--- src/rtl/instr_fetch_sequencer_if.sv ---
// Instruction fetch sequencer bus bundle.
// Groups the instruction-memory read handshake and the decoder/datapath
// issue handshake, including PC redirects from branch/cal/ret resolution.
//   master : the fetch sequencer (drives mem_req/mem_addr and instr/opcode/opcode_valid)
//   slave  : memory plus datapath side (drives mem_rdata/mem_ack, issue_ack, redirect_*)
interface instr_fetch_sequencer_if;
    logic        mem_req;
    logic [15:0] mem_addr;
    logic [15:0] mem_rdata;
    logic        mem_ack;
    logic [15:0] instr;
    logic [3:0]  opcode;
    logic        opcode_valid;
    logic        issue_ack;
    logic        redirect_valid;
    logic [15:0] redirect_pc;

    modport master (
        output mem_req, mem_addr, instr, opcode, opcode_valid,
        input  mem_rdata, mem_ack, issue_ack, redirect_valid, redirect_pc
    );

    modport slave (
        input  mem_req, mem_addr, instr, opcode, opcode_valid,
        output mem_rdata, mem_ack, issue_ack, redirect_valid, redirect_pc
    );
endinterface

--- src/rtl/instr_fetch_sequencer.sv ---
// Instruction fetch sequencer: front end of the 16-bit multi-cycle datapath.
// Fetches one instruction per step over a req/ack memory handshake, holds it
// in the instruction register for the opcode decoder until the datapath
// consumes it, then advances the PC sequentially or to a redirect target.
// Fetching the halt opcode parks the sequencer until reset.
// Ports:
//   clk         : system clock, all state updates on posedge
//   reset       : synchronous active-high reset
//   bus         : memory read and issue/redirect handshakes (master side)
//   pc          : address of the instruction held in the instruction register
//   pc_next_seq : pc + PC_STEP (wrapping), the cal return address
//   halted      : sequencer stopped on HALT_OP
//   instr_count : number of instructions issued (wraps)
module instr_fetch_sequencer #(
    parameter logic [15:0] RESET_PC = 16'h0000,
    parameter logic [15:0] PC_STEP  = 16'h0002,
    parameter logic [3:0]  HALT_OP  = 4'h9
) (
    input  logic                          clk,
    input  logic                          reset,
    instr_fetch_sequencer_if.master       bus,
    output logic [15:0]                   pc,
    output logic [15:0]                   pc_next_seq,
    output logic                          halted,
    output logic [15:0]                   instr_count
);

    localparam logic [1:0] IDLE  = 2'd0;
    localparam logic [1:0] FETCH = 2'd1;
    localparam logic [1:0] ISSUE = 2'd2;
    localparam logic [1:0] HALT  = 2'd3;

    logic [1:0]  stateR;
    logic        memReqR;
    logic        opcodeValidR;
    logic        haltedR;
    logic [15:0] instrR;
    logic [15:0] pcR;
    logic [15:0] instrCountR;
    logic [15:0] pcNextSeqS;

    // Sequential successor of the current PC; 16-bit add wraps naturally.
    assign pcNextSeqS = pcR + PC_STEP;

    // FSM and all architectural registers. mem_req and opcode_valid are kept
    // as registers updated on the same edge as the state, so they can never
    // be high together and carry no decode glitches.
    always_ff @(posedge clk) begin
        if (reset) begin
            stateR       <= IDLE;
            memReqR      <= 1'b0;
            opcodeValidR <= 1'b0;
            haltedR      <= 1'b0;
            instrR       <= 16'h0000;
            pcR          <= RESET_PC;
            instrCountR  <= 16'h0000;
        end else begin
            case (stateR)
                IDLE: begin
                    stateR  <= FETCH;
                    memReqR <= 1'b1;
                end
                FETCH: begin
                    if (bus.mem_ack) begin
                        instrR  <= bus.mem_rdata;
                        memReqR <= 1'b0;
                        if (bus.mem_rdata[15:12] == HALT_OP) begin
                            stateR  <= HALT;
                            haltedR <= 1'b1;
                        end else begin
                            stateR       <= ISSUE;
                            opcodeValidR <= 1'b1;
                        end
                    end
                end
                ISSUE: begin
                    // redirect_valid only matters in the cycle the datapath accepts
                    if (bus.issue_ack) begin
                        instrCountR  <= instrCountR + 16'h0001;
                        pcR          <= bus.redirect_valid ? bus.redirect_pc : pcNextSeqS;
                        opcodeValidR <= 1'b0;
                        memReqR      <= 1'b1;
                        stateR       <= FETCH;
                    end
                end
                HALT: begin
                    stateR <= HALT;
                end
                default: begin
                    // Unreachable encoding: park safely with nothing asserted.
                    stateR       <= HALT;
                    memReqR      <= 1'b0;
                    opcodeValidR <= 1'b0;
                    haltedR      <= 1'b1;
                end
            endcase
        end
    end

    assign bus.mem_req      = memReqR;
    assign bus.mem_addr     = pcR;
    assign bus.instr        = instrR;
    assign bus.opcode       = instrR[15:12];
    assign bus.opcode_valid = opcodeValidR;
    assign pc               = pcR;
    assign pc_next_seq      = pcNextSeqS;
    assign halted           = haltedR;
    assign instr_count      = instrCountR;

endmodule

--- src/flat_wrapper.sv ---
// flat-port wrapper written by rule: the top's interface ports become plain ports
module instr_fetch_sequencer_flat 
#(
    parameter logic [15:0] RESET_PC = 16'h0000,
    parameter logic [15:0] PC_STEP  = 16'h0002,
    parameter logic [3:0]  HALT_OP  = 4'h9
)
  (clk, reset, pc, pc_next_seq, halted, instr_count, bus_mem_req, bus_mem_addr, bus_instr, bus_opcode, bus_opcode_valid, bus_mem_rdata, bus_mem_ack, bus_issue_ack, bus_redirect_valid, bus_redirect_pc);
  instr_fetch_sequencer_if bus_i ();
  input  logic clk;
  input  logic reset;
  output logic [15:0] pc;
  output logic [15:0] pc_next_seq;
  output logic halted;
  output logic [15:0] instr_count;
  output wire logic [$bits(bus_i.mem_req)-1:0] bus_mem_req;
  output wire logic [$bits(bus_i.mem_addr)-1:0] bus_mem_addr;
  output wire logic [$bits(bus_i.instr)-1:0] bus_instr;
  output wire logic [$bits(bus_i.opcode)-1:0] bus_opcode;
  output wire logic [$bits(bus_i.opcode_valid)-1:0] bus_opcode_valid;
  input wire logic [$bits(bus_i.mem_rdata)-1:0] bus_mem_rdata;
  input wire logic [$bits(bus_i.mem_ack)-1:0] bus_mem_ack;
  input wire logic [$bits(bus_i.issue_ack)-1:0] bus_issue_ack;
  input wire logic [$bits(bus_i.redirect_valid)-1:0] bus_redirect_valid;
  input wire logic [$bits(bus_i.redirect_pc)-1:0] bus_redirect_pc;
  assign bus_mem_req = bus_i.mem_req;
  assign bus_mem_addr = bus_i.mem_addr;
  assign bus_instr = bus_i.instr;
  assign bus_opcode = bus_i.opcode;
  assign bus_opcode_valid = bus_i.opcode_valid;
  assign bus_i.mem_rdata = bus_mem_rdata;
  assign bus_i.mem_ack = bus_mem_ack;
  assign bus_i.issue_ack = bus_issue_ack;
  assign bus_i.redirect_valid = bus_redirect_valid;
  assign bus_i.redirect_pc = bus_redirect_pc;
  instr_fetch_sequencer #(.RESET_PC(RESET_PC), .PC_STEP(PC_STEP), .HALT_OP(HALT_OP)) u_core (.clk(clk), .reset(reset), .bus(bus_i), .pc(pc), .pc_next_seq(pc_next_seq), .halted(halted), .instr_count(instr_count));
endmodule
--- config.mk ---
export PLATFORM = asap7
export DESIGN_NAME = instr_fetch_sequencer_flat
export DESIGN_NICKNAME = d
export VERILOG_FILES = /design/src/rtl/instr_fetch_sequencer_if.sv /design/src/rtl/instr_fetch_sequencer.sv /design/src/flat_wrapper.sv
export SDC_FILE = /design/constraint.sdc
export NUM_CORES = 1
export LEC_CHECK = 0
export BUFFER_PORTS_ARGS = -buffer_cell BUFx2_ASAP7_75t_R
export CORE_ASPECT_RATIO = 2
export CORE_UTILIZATION = 45
export CORNER = TC
export CTS_CLUSTER_SIZE = 30
export DETAILED_ROUTE_END_ITERATION = 8
export HOLD_SLACK_MARGIN = 10.0
export PLACE_DENSITY_LB_ADDON = 0.08
export SYNTH_ARGS = -nofsm -noshare
export SYNTH_HDL_FRONTEND = slang
export SYNTH_SLANG_ARGS = --single-unit
--- constraint.sdc ---
# times in ps, capacitances in fF
create_clock -name clk -period 290 [get_ports clk]
set_input_delay 0 -clock clk [delete_from_list [all_inputs] [get_ports clk]]
set_output_delay 0 -clock clk [all_outputs]
set_load 1 [all_outputs]
=== Word-level counts from Yosys, hierarchy flattened ===
Cells that the tools add are included.

* Eq/ne operators: 7
* Mux-type cells: 12
* Reductions and logical operators: 9
* Add/subtract/negate cells: 2

{| class="wikitable"
|+ Operators with widths
! operator !! count
|-
| $add 16x1->16 const B || 1
|-
| $add 16x2->16 const B || 1
|-
| $mux 16 || 1
|-
| $pmux 2 s4 || 1
|-
| $mux 1 || 6
|-
| $ne 2x2->1 const B || 3
|-
| $reduce_and 2->1 || 3
|-
| $reduce_and 3->1 || 2
|-
| $eq 2x2->1 const B || 2
|-
| $eq 4x4->1 const B || 1
|-
| $mux 2 || 2
|-
| $reduce_and 4->1 || 1
|-
| $pmux 1 s3 || 1
|-
| $reduce_bool 3->1 || 1
|-
| $eq 2x1->1 const B || 1
|-
| $logic_not 2->1 || 1
|-
| $pmux 1 s2 || 1
|-
| $reduce_bool 2->1 || 1
|}

* Bits of input ports: 37
* Logic and storage cells: 37
* Flip-flop bits (word level): 53
* Output and inout port bits: 87

=== Logic depth before layout (Yosys ltp) ===
Gate-level depths: netlist (run 1).

* Depth after elaboration: 4
* Depth in mapped cells: 6

=== Least setup slack after synthesis (run 1) ===
No wires, ideal clock.

* Path type: register to register
* Start: reg u_core.pcR[1], in the netlist u_core.bus.mem_addr[1]
* End: reg u_core.pcR[15], in the netlist u_core.bus.mem_addr[15]
* Library setup time: 19.9 ps
* Stages on the path, launching flop included: 7
* Path buffers: 2
* Required time: 270.1 ps
* Arrival: 249.0 ps
* Setup slack: 21.2 ps
* Cell sequence: DFFHQNx1 BUFx3 OR4x1 BUFx3 NOR3x2 AND5x1 OA31x2

* Word-level cells in the longest chain between the ends: 2

{| class="wikitable"
|+ Ends and longest elaborated chain
! element !! line !! text
|-
| start: declaration || instr_fetch_sequencer.sv:38 || <nowiki>logic [15:0] pcR;</nowiki>
|-
| start signal: assignment || instr_fetch_sequencer.sv:80 || <nowiki>pcR <= bus.redirect_valid ? bus.redirect_pc : pcNextSeqS;</nowiki>
|-
| $add 16x2->16 || instr_fetch_sequencer.sv:43 || <nowiki>assign pcNextSeqS = pcR + PC_STEP;</nowiki>
|-
| $mux 16 || instr_fetch_sequencer.sv:80 ||
|}

No other way between the ends.
A chain may end at the register's enable or synchronous reset.

=== Final worst setup path (run 1) ===
* Start: reg u_core.pcR[8], in the netlist u_core.bus.mem_addr[8]
* End: out pc_next_seq[15]

* Word-level cells in the longest chain between the ends: 1

{| class="wikitable"
|+ Ends and longest elaborated chain
! element !! line !! text
|-
| $add 16x2->16 || instr_fetch_sequencer.sv:43 ||
|-
| end: declaration || flat_wrapper.sv:13 || <nowiki>output logic [15:0] pc_next_seq;</nowiki>
|}

No other way between the ends.

==> flow_summary.ini, run 1 <==
[run_status]
status = completed

[layout]
design_area_um2 = 61.3
nFillCells = 554
area_growth_pct = 40.6
mostFrequentLayoutCells = 198 x BUFx2, 60 x INVx1, 53 x DFFHQNx1
fin_nets = 591
layout_commonest_cell = BUFx2
final_util_pct = 64.4
drive_gt1_share_pct = 57.2
n_antenna_cell = 0

[synth]
synth_xor_area_share_pct = 4.05
syn_nets = 399
synth_comb_area_leader = simple AND/OR/NAND/NOR gates
synth_top_area_share_pct = 35.5
ys_seq_area_share_pct = 35.5
yosys.area_share.simple_pct = 25.5
synth_area_leader_cell = DFFHQNx1
syn_area_um2 = 43.6
ys_ff_latch = 53
synth_cells = 362
synth_warnings = 1
synthDistinctLibCells = 33
synth-compound-area-share_pct = 21.7
yosys.area_share.adder_pct = 0
synth.area.top_cells = DFFHQNx1 35%, BUFx2 6.0%, INVx1 6.0%
avgSynthCellArea_um2 = 0.120

[die]
die_w_um = 8.96
rows = 51
pin_count = 124
die_h_um = 15.9
initial_core_util_pct = 45.8
fp.dieArea_um2 = 143
core_area_um2 = 95.2

[sta]
fin_setup_tns_ps = 0
rsz0062_at_grt = true
timing.fmax_ghz = 3.51
slew_violations = 0
worst_slew_pin_slew_ps = 152
fin_hold_ws_ps = 11.4
setup_viol_count_final = 0
fin_skew_ps = 4.97
fin_crit_ps = 285
relSlewSlack_pct = 52.5
hold_viol_final = 0
post-route-period-util_pct = 98.2

[critical_path]
startpoint = u_core.bus.mem_addr[8]
reg2reg_to = u_core.instr_count[7]
critPathMaxFanout = 3
worst_r2r_path_depth = 5
critical_path.endpoint = pc_next_seq[15]
r2r_start = u_core.instr_count[4]
rrSetupSlack_ps = 28
end_kind = output port
cp-start-kind = register
arrival_ps = 285
critical_path_class = reg -> out
required_ps = 290

[drt]
vias = 3905
firstDrtPassIters = 2
ant_nets = 0
detail_route.wl_per_cell_um = 1.73
drc = 0
vias_per_cell = 5.95
wl_um = 1140
drt-initial-drc-count = 26

[job]
max-cap-violations = 0

[worst_hold_path]
hp-class = in -> reg
whs_path_depth = 4
min_from = bus_redirect_valid

[clocking]
cts_max_level = 2
clockBufferDepth = 2
clkLatencyLatePin_ps = 60
ctsRootBufferMaster = BUFx4
cts.sinks = 53
cts_tree = done
numCtsBuffers = 5
clkTransAtPathRegs_ps = 31

[pwr]
cellPowerDensity_nw_per_um2 = 7130
total_power_w = 0.000437
leakagePower_nw = 61.9
ir_drop_v = 0.00273

[grt]
groute.usage.overall_pct = 9.96
first_global_vias = 3965
grt-ovfl-total = 0
grt_max_degree = 23
grt_pass1_wl_um = 1800

[place]
gp_congestion = 0.572
place_area_um2 = 53.6
portBuffers = 123
dp_hpwl_um = 801
==> worst max-delay path, cell delays in order, from the launching register on <==
cell,delay (ps)
DFFHQNx1,58
OR4x2,52
OR3x1,38
OR2x2,31
XNOR2x2,30
BUFx3,17
==> worst min path at each step <==
stage	endpoint	slack, ps
floorplan	u_core.bus.mem_addr[12]	14
global placement	u_core.bus.mem_addr[12]	34
detailed placement	u_core.bus.mem_addr[12]	34
CTS	u_core.stateR[1]	11
global route	u_core.stateR[1]	12
finish	u_core.bus.mem_addr[13]	11
==> kinds of logic (layout without fill, tap and decap cells) <==
family	count (synthesis)	in the layout
AO/OA/AOI/OAI	79	79
XOR/XNOR	11	11
flip-flops	53	53
AND/OR/NAND/NOR	118	118
buffers and inverters	101	293
==> cell usage after synthesis (all sizes together) <==
cell    instances
OR4            14
OA211          21
AO21           21
NOR3            2
AO221           1
BUF            41
OR2            16
AO32            1
AOI21           5
AO31            4
XOR2            1
OA31            2
OA21           11
OAI21           6
AO22            4
AND4            4
AOI221          3
AND2           13
NOR2           10
AND5            1
OR5             5
OR3            19
XNOR2          10
AND3           18
INV            60
NAND2          16
DFFHQN         53
==> report_power, final <==
| group | internal, W | switching [W] | total [W] |
|---|---|---|---|
| logic | 0.0000503 | 0.0000401 | 0.0000904 |
| registers | 0.000226 | 0.00000393 | 0.000230 |
| clock network | 0.0000475 | 0.0000687 | 0.000116 |
| total | 0.000324 | 0.000113 | 0.000437 |
==> per-stage QoR <==
step           cells  setup WS [ps]
4_1_cts          655         0.0548
2_1_floorplan    362           21.2
5_1_grt          656          -2.73
3_3_place_gp     560           30.8
3_5_place_dp     560           28.6
6_report         656           5.21
==> area by class of cell <==
cell class                      instances  area (µm²)  area share (%)
Multi-Input combinational cell        208        22.4            36.5
Clock buffer                            6       0.714            1.17
Timing Repair Buffer                  226        17.0            27.8
Tap cell                              102        2.97            4.86
Sequential cell                        53        15.5            25.2
Inverter                               60        2.62            4.28
Clock inverter                          1      0.0729           0.119
==> state kept, by name, indices dropped and copies added (netlist names) <==
name and count:
u_core.instr_count 16, u_core.stateR 2, u_core.halted 1, u_core.bus.instr 16, u_core.bus.mem_addr 16, u_core.bus.opcode_valid 1
u_core.bus.mem_req 1
==> layer usage <==
layer	up-vias	wire, µm	track usage [%]
M7	-	0	0
M6	0	0	0
M5	0	69	3.62
M4	71	88	2.86
M3	211	601	23.1
M2	2044	378	18.2
M1	1579	-	-
==> what timing repair did <==
| item | CTS | global route |
|---|---|---|
| hold endpoints to repair | 40 | 1 |
| setup buffers | 12 | 0 |
| hold buffers | 76 | 1 |
| gates resized for setup | 4 | 3 |
| pin swaps | 3 | 5 |
| setup endpoints to repair | 8 | 3 |
No activity file was read; power rests on OpenSTA's default activity.
==> inputs of run 2 (changes only) <==
Settings changed: CORE_MARGIN from default to 2.
==> flow_summary.ini, run 2 (synthesis results as in run 1) <==
[sta]
relSlewSlack_pct = 51.9
slew_violations = 0
fin_skew_ps = 3.80
worst_slew_pin_slew_ps = 154
hold_viol_final = 0
post-route-period-util_pct = 98.3
fin_crit_ps = 285
fin_setup_tns_ps = 0
timing.fmax_ghz = 3.51
setup_viol_count_final = 0
setup_ws_ps = 4.80
rsz0062_at_grt = true

[grt]
groute.usage.overall_pct = 7.57
grt_pass1_wl_um = 1950
first_global_vias = 3907
grt_max_degree = 23
grt-ovfl-total = 0

[layout]
fin_nets = 591
mostFrequentLayoutCells = 198 x BUFx2, 60 x INVx1, 53 x DFFHQNx1
area_growth_pct = 40.3
drive_gt1_share_pct = 57.2
design_area_um2 = 61.1
n_antenna_cell = 0
final_util_pct = 66.0
layout_commonest_cell = BUFx2

[critical_path]
max_stage_delay_ps = 59
critPathMaxFanout = 3
arrival_ps = 285
cp_slowest_cell = DFFHQNx1
critical_path_class = reg -> out
cp_cell_sequence = OR4x2 > OR3x1 > OR2x2 > XNOR2x2 > BUFx3
required_ps = 290
cp-start-kind = register
end_kind = output port

[place]
gp_congestion = 0.577
post-place-ws_ps = 25.0
portBuffers = 123
dp_hpwl_um = 945
place_area_um2 = 53.8

[drt]
drc = 0
drt-initial-drc-count = 83
detail_route.wl_per_cell_um = 1.89
wl_um = 1230
firstDrtPassIters = 4
vias = 3914
ant_nets = 0
vias_per_cell = 5.98

[clocking]
clockBufferDepth = 2
numCtsBuffers = 5
cts_max_level = 2
cts_tree = done
clkTransAtPathRegs_ps = 26
clkLatencyLatePin_ps = 59
ctsRootBufferMaster = BUFx4
cts.sinks = 53

[die]
core_area_um2 = 92.6
rows = 50
initial_core_util_pct = 47.0
fp.dieArea_um2 = 196
die_w_um = 11.0
pin_count = 124
die_h_um = 17.9

[worst_hold_path]
hp-class = in -> reg

[pwr]
ir_drop_v = 0.00196
cellPowerDensity_nw_per_um2 = 7010
leakagePower_nw = 61.7

[run_status]
status = completed

[job]
max-cap-violations = 0
-- run 2: where the power goes --
group	total (W)	switching, W	internal [W]
Sequential	0.000230	0.00000395	0.000226
Clock	0.000107	0.0000659	0.0000413
Combinational	0.0000911	0.0000405	0.0000505
-- run 2: timing repair --
action	CTS	global route
setup buffers	10	0
cloned	0	0
setup endpoints to repair	6	3
resized for setup	2	2
endpoints found under the hold margin	40	1
hold buffers	75	1
pin swaps	2	2
-- run 2: routing by layer --
metal,GRT usage (%),wire length [µm],up-vias
M5,3.01,74,0
M6,0,0,0
M3,16.8,637,236
M1,-,-,1579
M4,2.59,95,80
M7,0,0,-
M2,14.1,426,2019
-- run 2: final timing paths --
path | start | end | slack (ps) | depth (start not counted)
setup reg to reg | u_core.instr_count[4] | u_core.instr_count[7] | 30 | 5
setup / recovery | u_core.bus.mem_addr[6] | pc_next_seq[15] | 5 | 5
hold reg to reg | u_core.halted | u_core.halted | 66 | 2
hold / removal | bus_redirect_pc[5] | u_core.bus.mem_addr[5] | 13 | 6
-- run 2: metrics by stage --
stage,instances,hold slack (ps),total power (W)
floorplan,362,14.3,0.000287
finish,654,12.6,0.000428
CTS,653,10.3,0.000430
detailed placement,561,33.5,0.000313
global placement,561,33.7,0.000312
global route,654,12.0,0.000440
-- run 2: worst max-delay path: cells and delay by family (launching register included) --
| family | cells | cell delay (ps) |
|---|---|---|
| XOR/XNOR | 1 | 30 |
| AND/OR/NAND/NOR | 3 | 120 |
| flip-flops | 1 | 59 |
| buffers and inverters | 1 | 17 |
-- run 2: cell type report --
cell class / instances / area [µm²]
Timing Repair Buffer: 226 / 17.0
Fill cell: 561 / 31.5
Inverter: 60 / 2.62
Sequential cell: 53 / 15.5
Tap cell: 100 / 2.92
Multi-Input combinational cell: 208 / 22.4
Clock buffer: 7 / 0.700
==> inputs of run 3 (changes only) <==
Settings changed: BUFFER_PORTS_ARGS -buffer_cell BUFx2_ASAP7_75t_R to default, DONT_BUFFER_PORTS from default to 1.
==> flow_summary.ini, run 3 (synthesis results as in run 1) <==
[drt]
detail_route.wl_per_cell_um = 2.08
vias = 3651
firstDrtPassIters = 4
vias_per_cell = 6.39
drc = 0
drt-initial-drc-count = 90
ant_nets = 0
wl_um = 1190

[pwr]
ir_drop_v = 0.00298
cellPowerDensity_nw_per_um2 = 8180
leakagePower_nw = 53.8

[critical_path]
required_ps = 290
cp_cell_sequence = OR5x1 > OR3x1 > OR2x2 > XNOR2x2
cp-start-kind = register
end_kind = output port
arrival_ps = 285
critPathMaxFanout = 7
critical_path_class = reg -> out
max_stage_delay_ps = 77
cp_slowest_cell = DFFHQNx2

[place]
dp.cells = 435
dp_hpwl_um = 842
portBuffers = 0
post-place-ws_ps = 32.7
place_area_um2 = 44.6
gp_congestion = 0.581

[layout]
regArea_um2 = 15.5
design_area_um2 = 55.2
layout.cells.non_filler = 571
layout_commonest_cell = BUFx2
n_antenna_cell = 0
mostFrequentLayoutCells = 119 x BUFx2, 59 x INVx1, 52 x DFFHQNx1
fin_nets = 507
multi_input_area_um2 = 22.4
drive_gt1_share_pct = 50.1
final_util_pct = 59.7
nFillCells = 542
area_growth_pct = 26.8

[run_status]
status = completed

[clocking]
clkTransAtPathRegs_ps = 30
cts_max_level = 2
clkLatencyLatePin_ps = 60
ctsRootBufferMaster = BUFx4
cts.sinks = 53
cts_tree = done
clockBufferDepth = 2
numCtsBuffers = 5

[sta]
relSlewSlack_pct = 56.5
fin_skew_ps = 5.27
fin_setup_tns_ps = 0
setup_viol_count_final = 0
timing.fmax_ghz = 3.51
post-route-period-util_pct = 98.2
rsz0062_at_grt = true
hold_viol_final = 0
fin_crit_ps = 285
setup_ws_ps = 5.10
slew_violations = 0
worst_slew_pin_slew_ps = 139

[die]
core_area_um2 = 92.6
die_w_um = 11.0
initial_core_util_pct = 47.0
die_h_um = 17.9
rows = 50
pin_count = 124
fp.dieArea_um2 = 196

[grt]
grt-ovfl-total = 0
grt_pass1_wl_um = 1780
groute.usage.overall_pct = 7.04
grt_max_degree = 23
first_global_vias = 3429

[worst_hold_path]
hp-class = in -> reg

[job]
max-cap-violations = 0
==> run 3: cell types whose count changed in the layout (fill, tap and decap cells not counted), sizes merged <==
cell	change
BUF	-84
INV	+1
==> run 3: final cells by class <==
class	instances	share of cell area, %
Clock buffer	7	1.93
Timing Repair Buffer	142	19.4
Clock inverter	1	0.132
Inverter	60	4.78
Multi-Input combinational cell	208	40.5
Tap cell	100	5.28
Sequential cell	53	28.0
==> run 3: metal layers <==
| metal | vias up | GRT usage [%] | wire [µm] |
|---|---|---|---|
| M7 | - | 0 | 0 |
| M6 | 0 | 0 | 0 |
| M5 | 0 | 2.83 | 70 |
| M4 | 77 | 3.11 | 117 |
| M3 | 223 | 15.9 | 609 |
| M2 | 1939 | 12.1 | 391 |
| M1 | 1412 | - | - |
==> run 3: power by group <==
group	internal (W)	switching (W)	total, W
Combinational	0.0000397	0.0000370	0.0000767
Sequential	0.000226	0.00000434	0.000230
Clock	0.0000734	0.0000710	0.000144
==> run 3: worst paths after layout <==
kind                          start                      to  slack, ps  cells past startpoint
max          u_core.bus.mem_addr[9]         pc_next_seq[15]          5                      4
min              bus_redirect_valid  u_core.bus.mem_addr[2]         10                      6
max reg2reg        u_core.stateR[0]  u_core.bus.mem_addr[0]         11                      7
min reg2reg   u_core.instr_count[4]   u_core.instr_count[4]         70                      2
==> run 3: worst max-delay path, delay by kind of cell, from the launching register on <==
| family | cells | cell delay (ps) |
|---|---|---|
| XOR/XNOR | 1 | 32 |
| flip-flops | 1 | 77 |
| AND/OR/NAND/NOR | 3 | 115 |
==> run 3: timing repair <==
item | in CTS | in global routing
endpoints found under the setup margin | 4 | 14
gates resized for setup | 2 | 2
pin swaps | 2 | 1
endpoints found under the hold margin | 49 | 12
setup buffers | 7 | 2
hold buffers | 101 | 18
==> run 3: through the flow <==
step / power, W / hold slack [ps]
finish: 0.000452 / 9.68
global route: 0.000464 / 10.5
CTS: 0.000450 / -25.4
detailed placement: 0.000288 / -0.300
global placement: 0.000288 / -0.356
floorplan: 0.000287 / 14.3
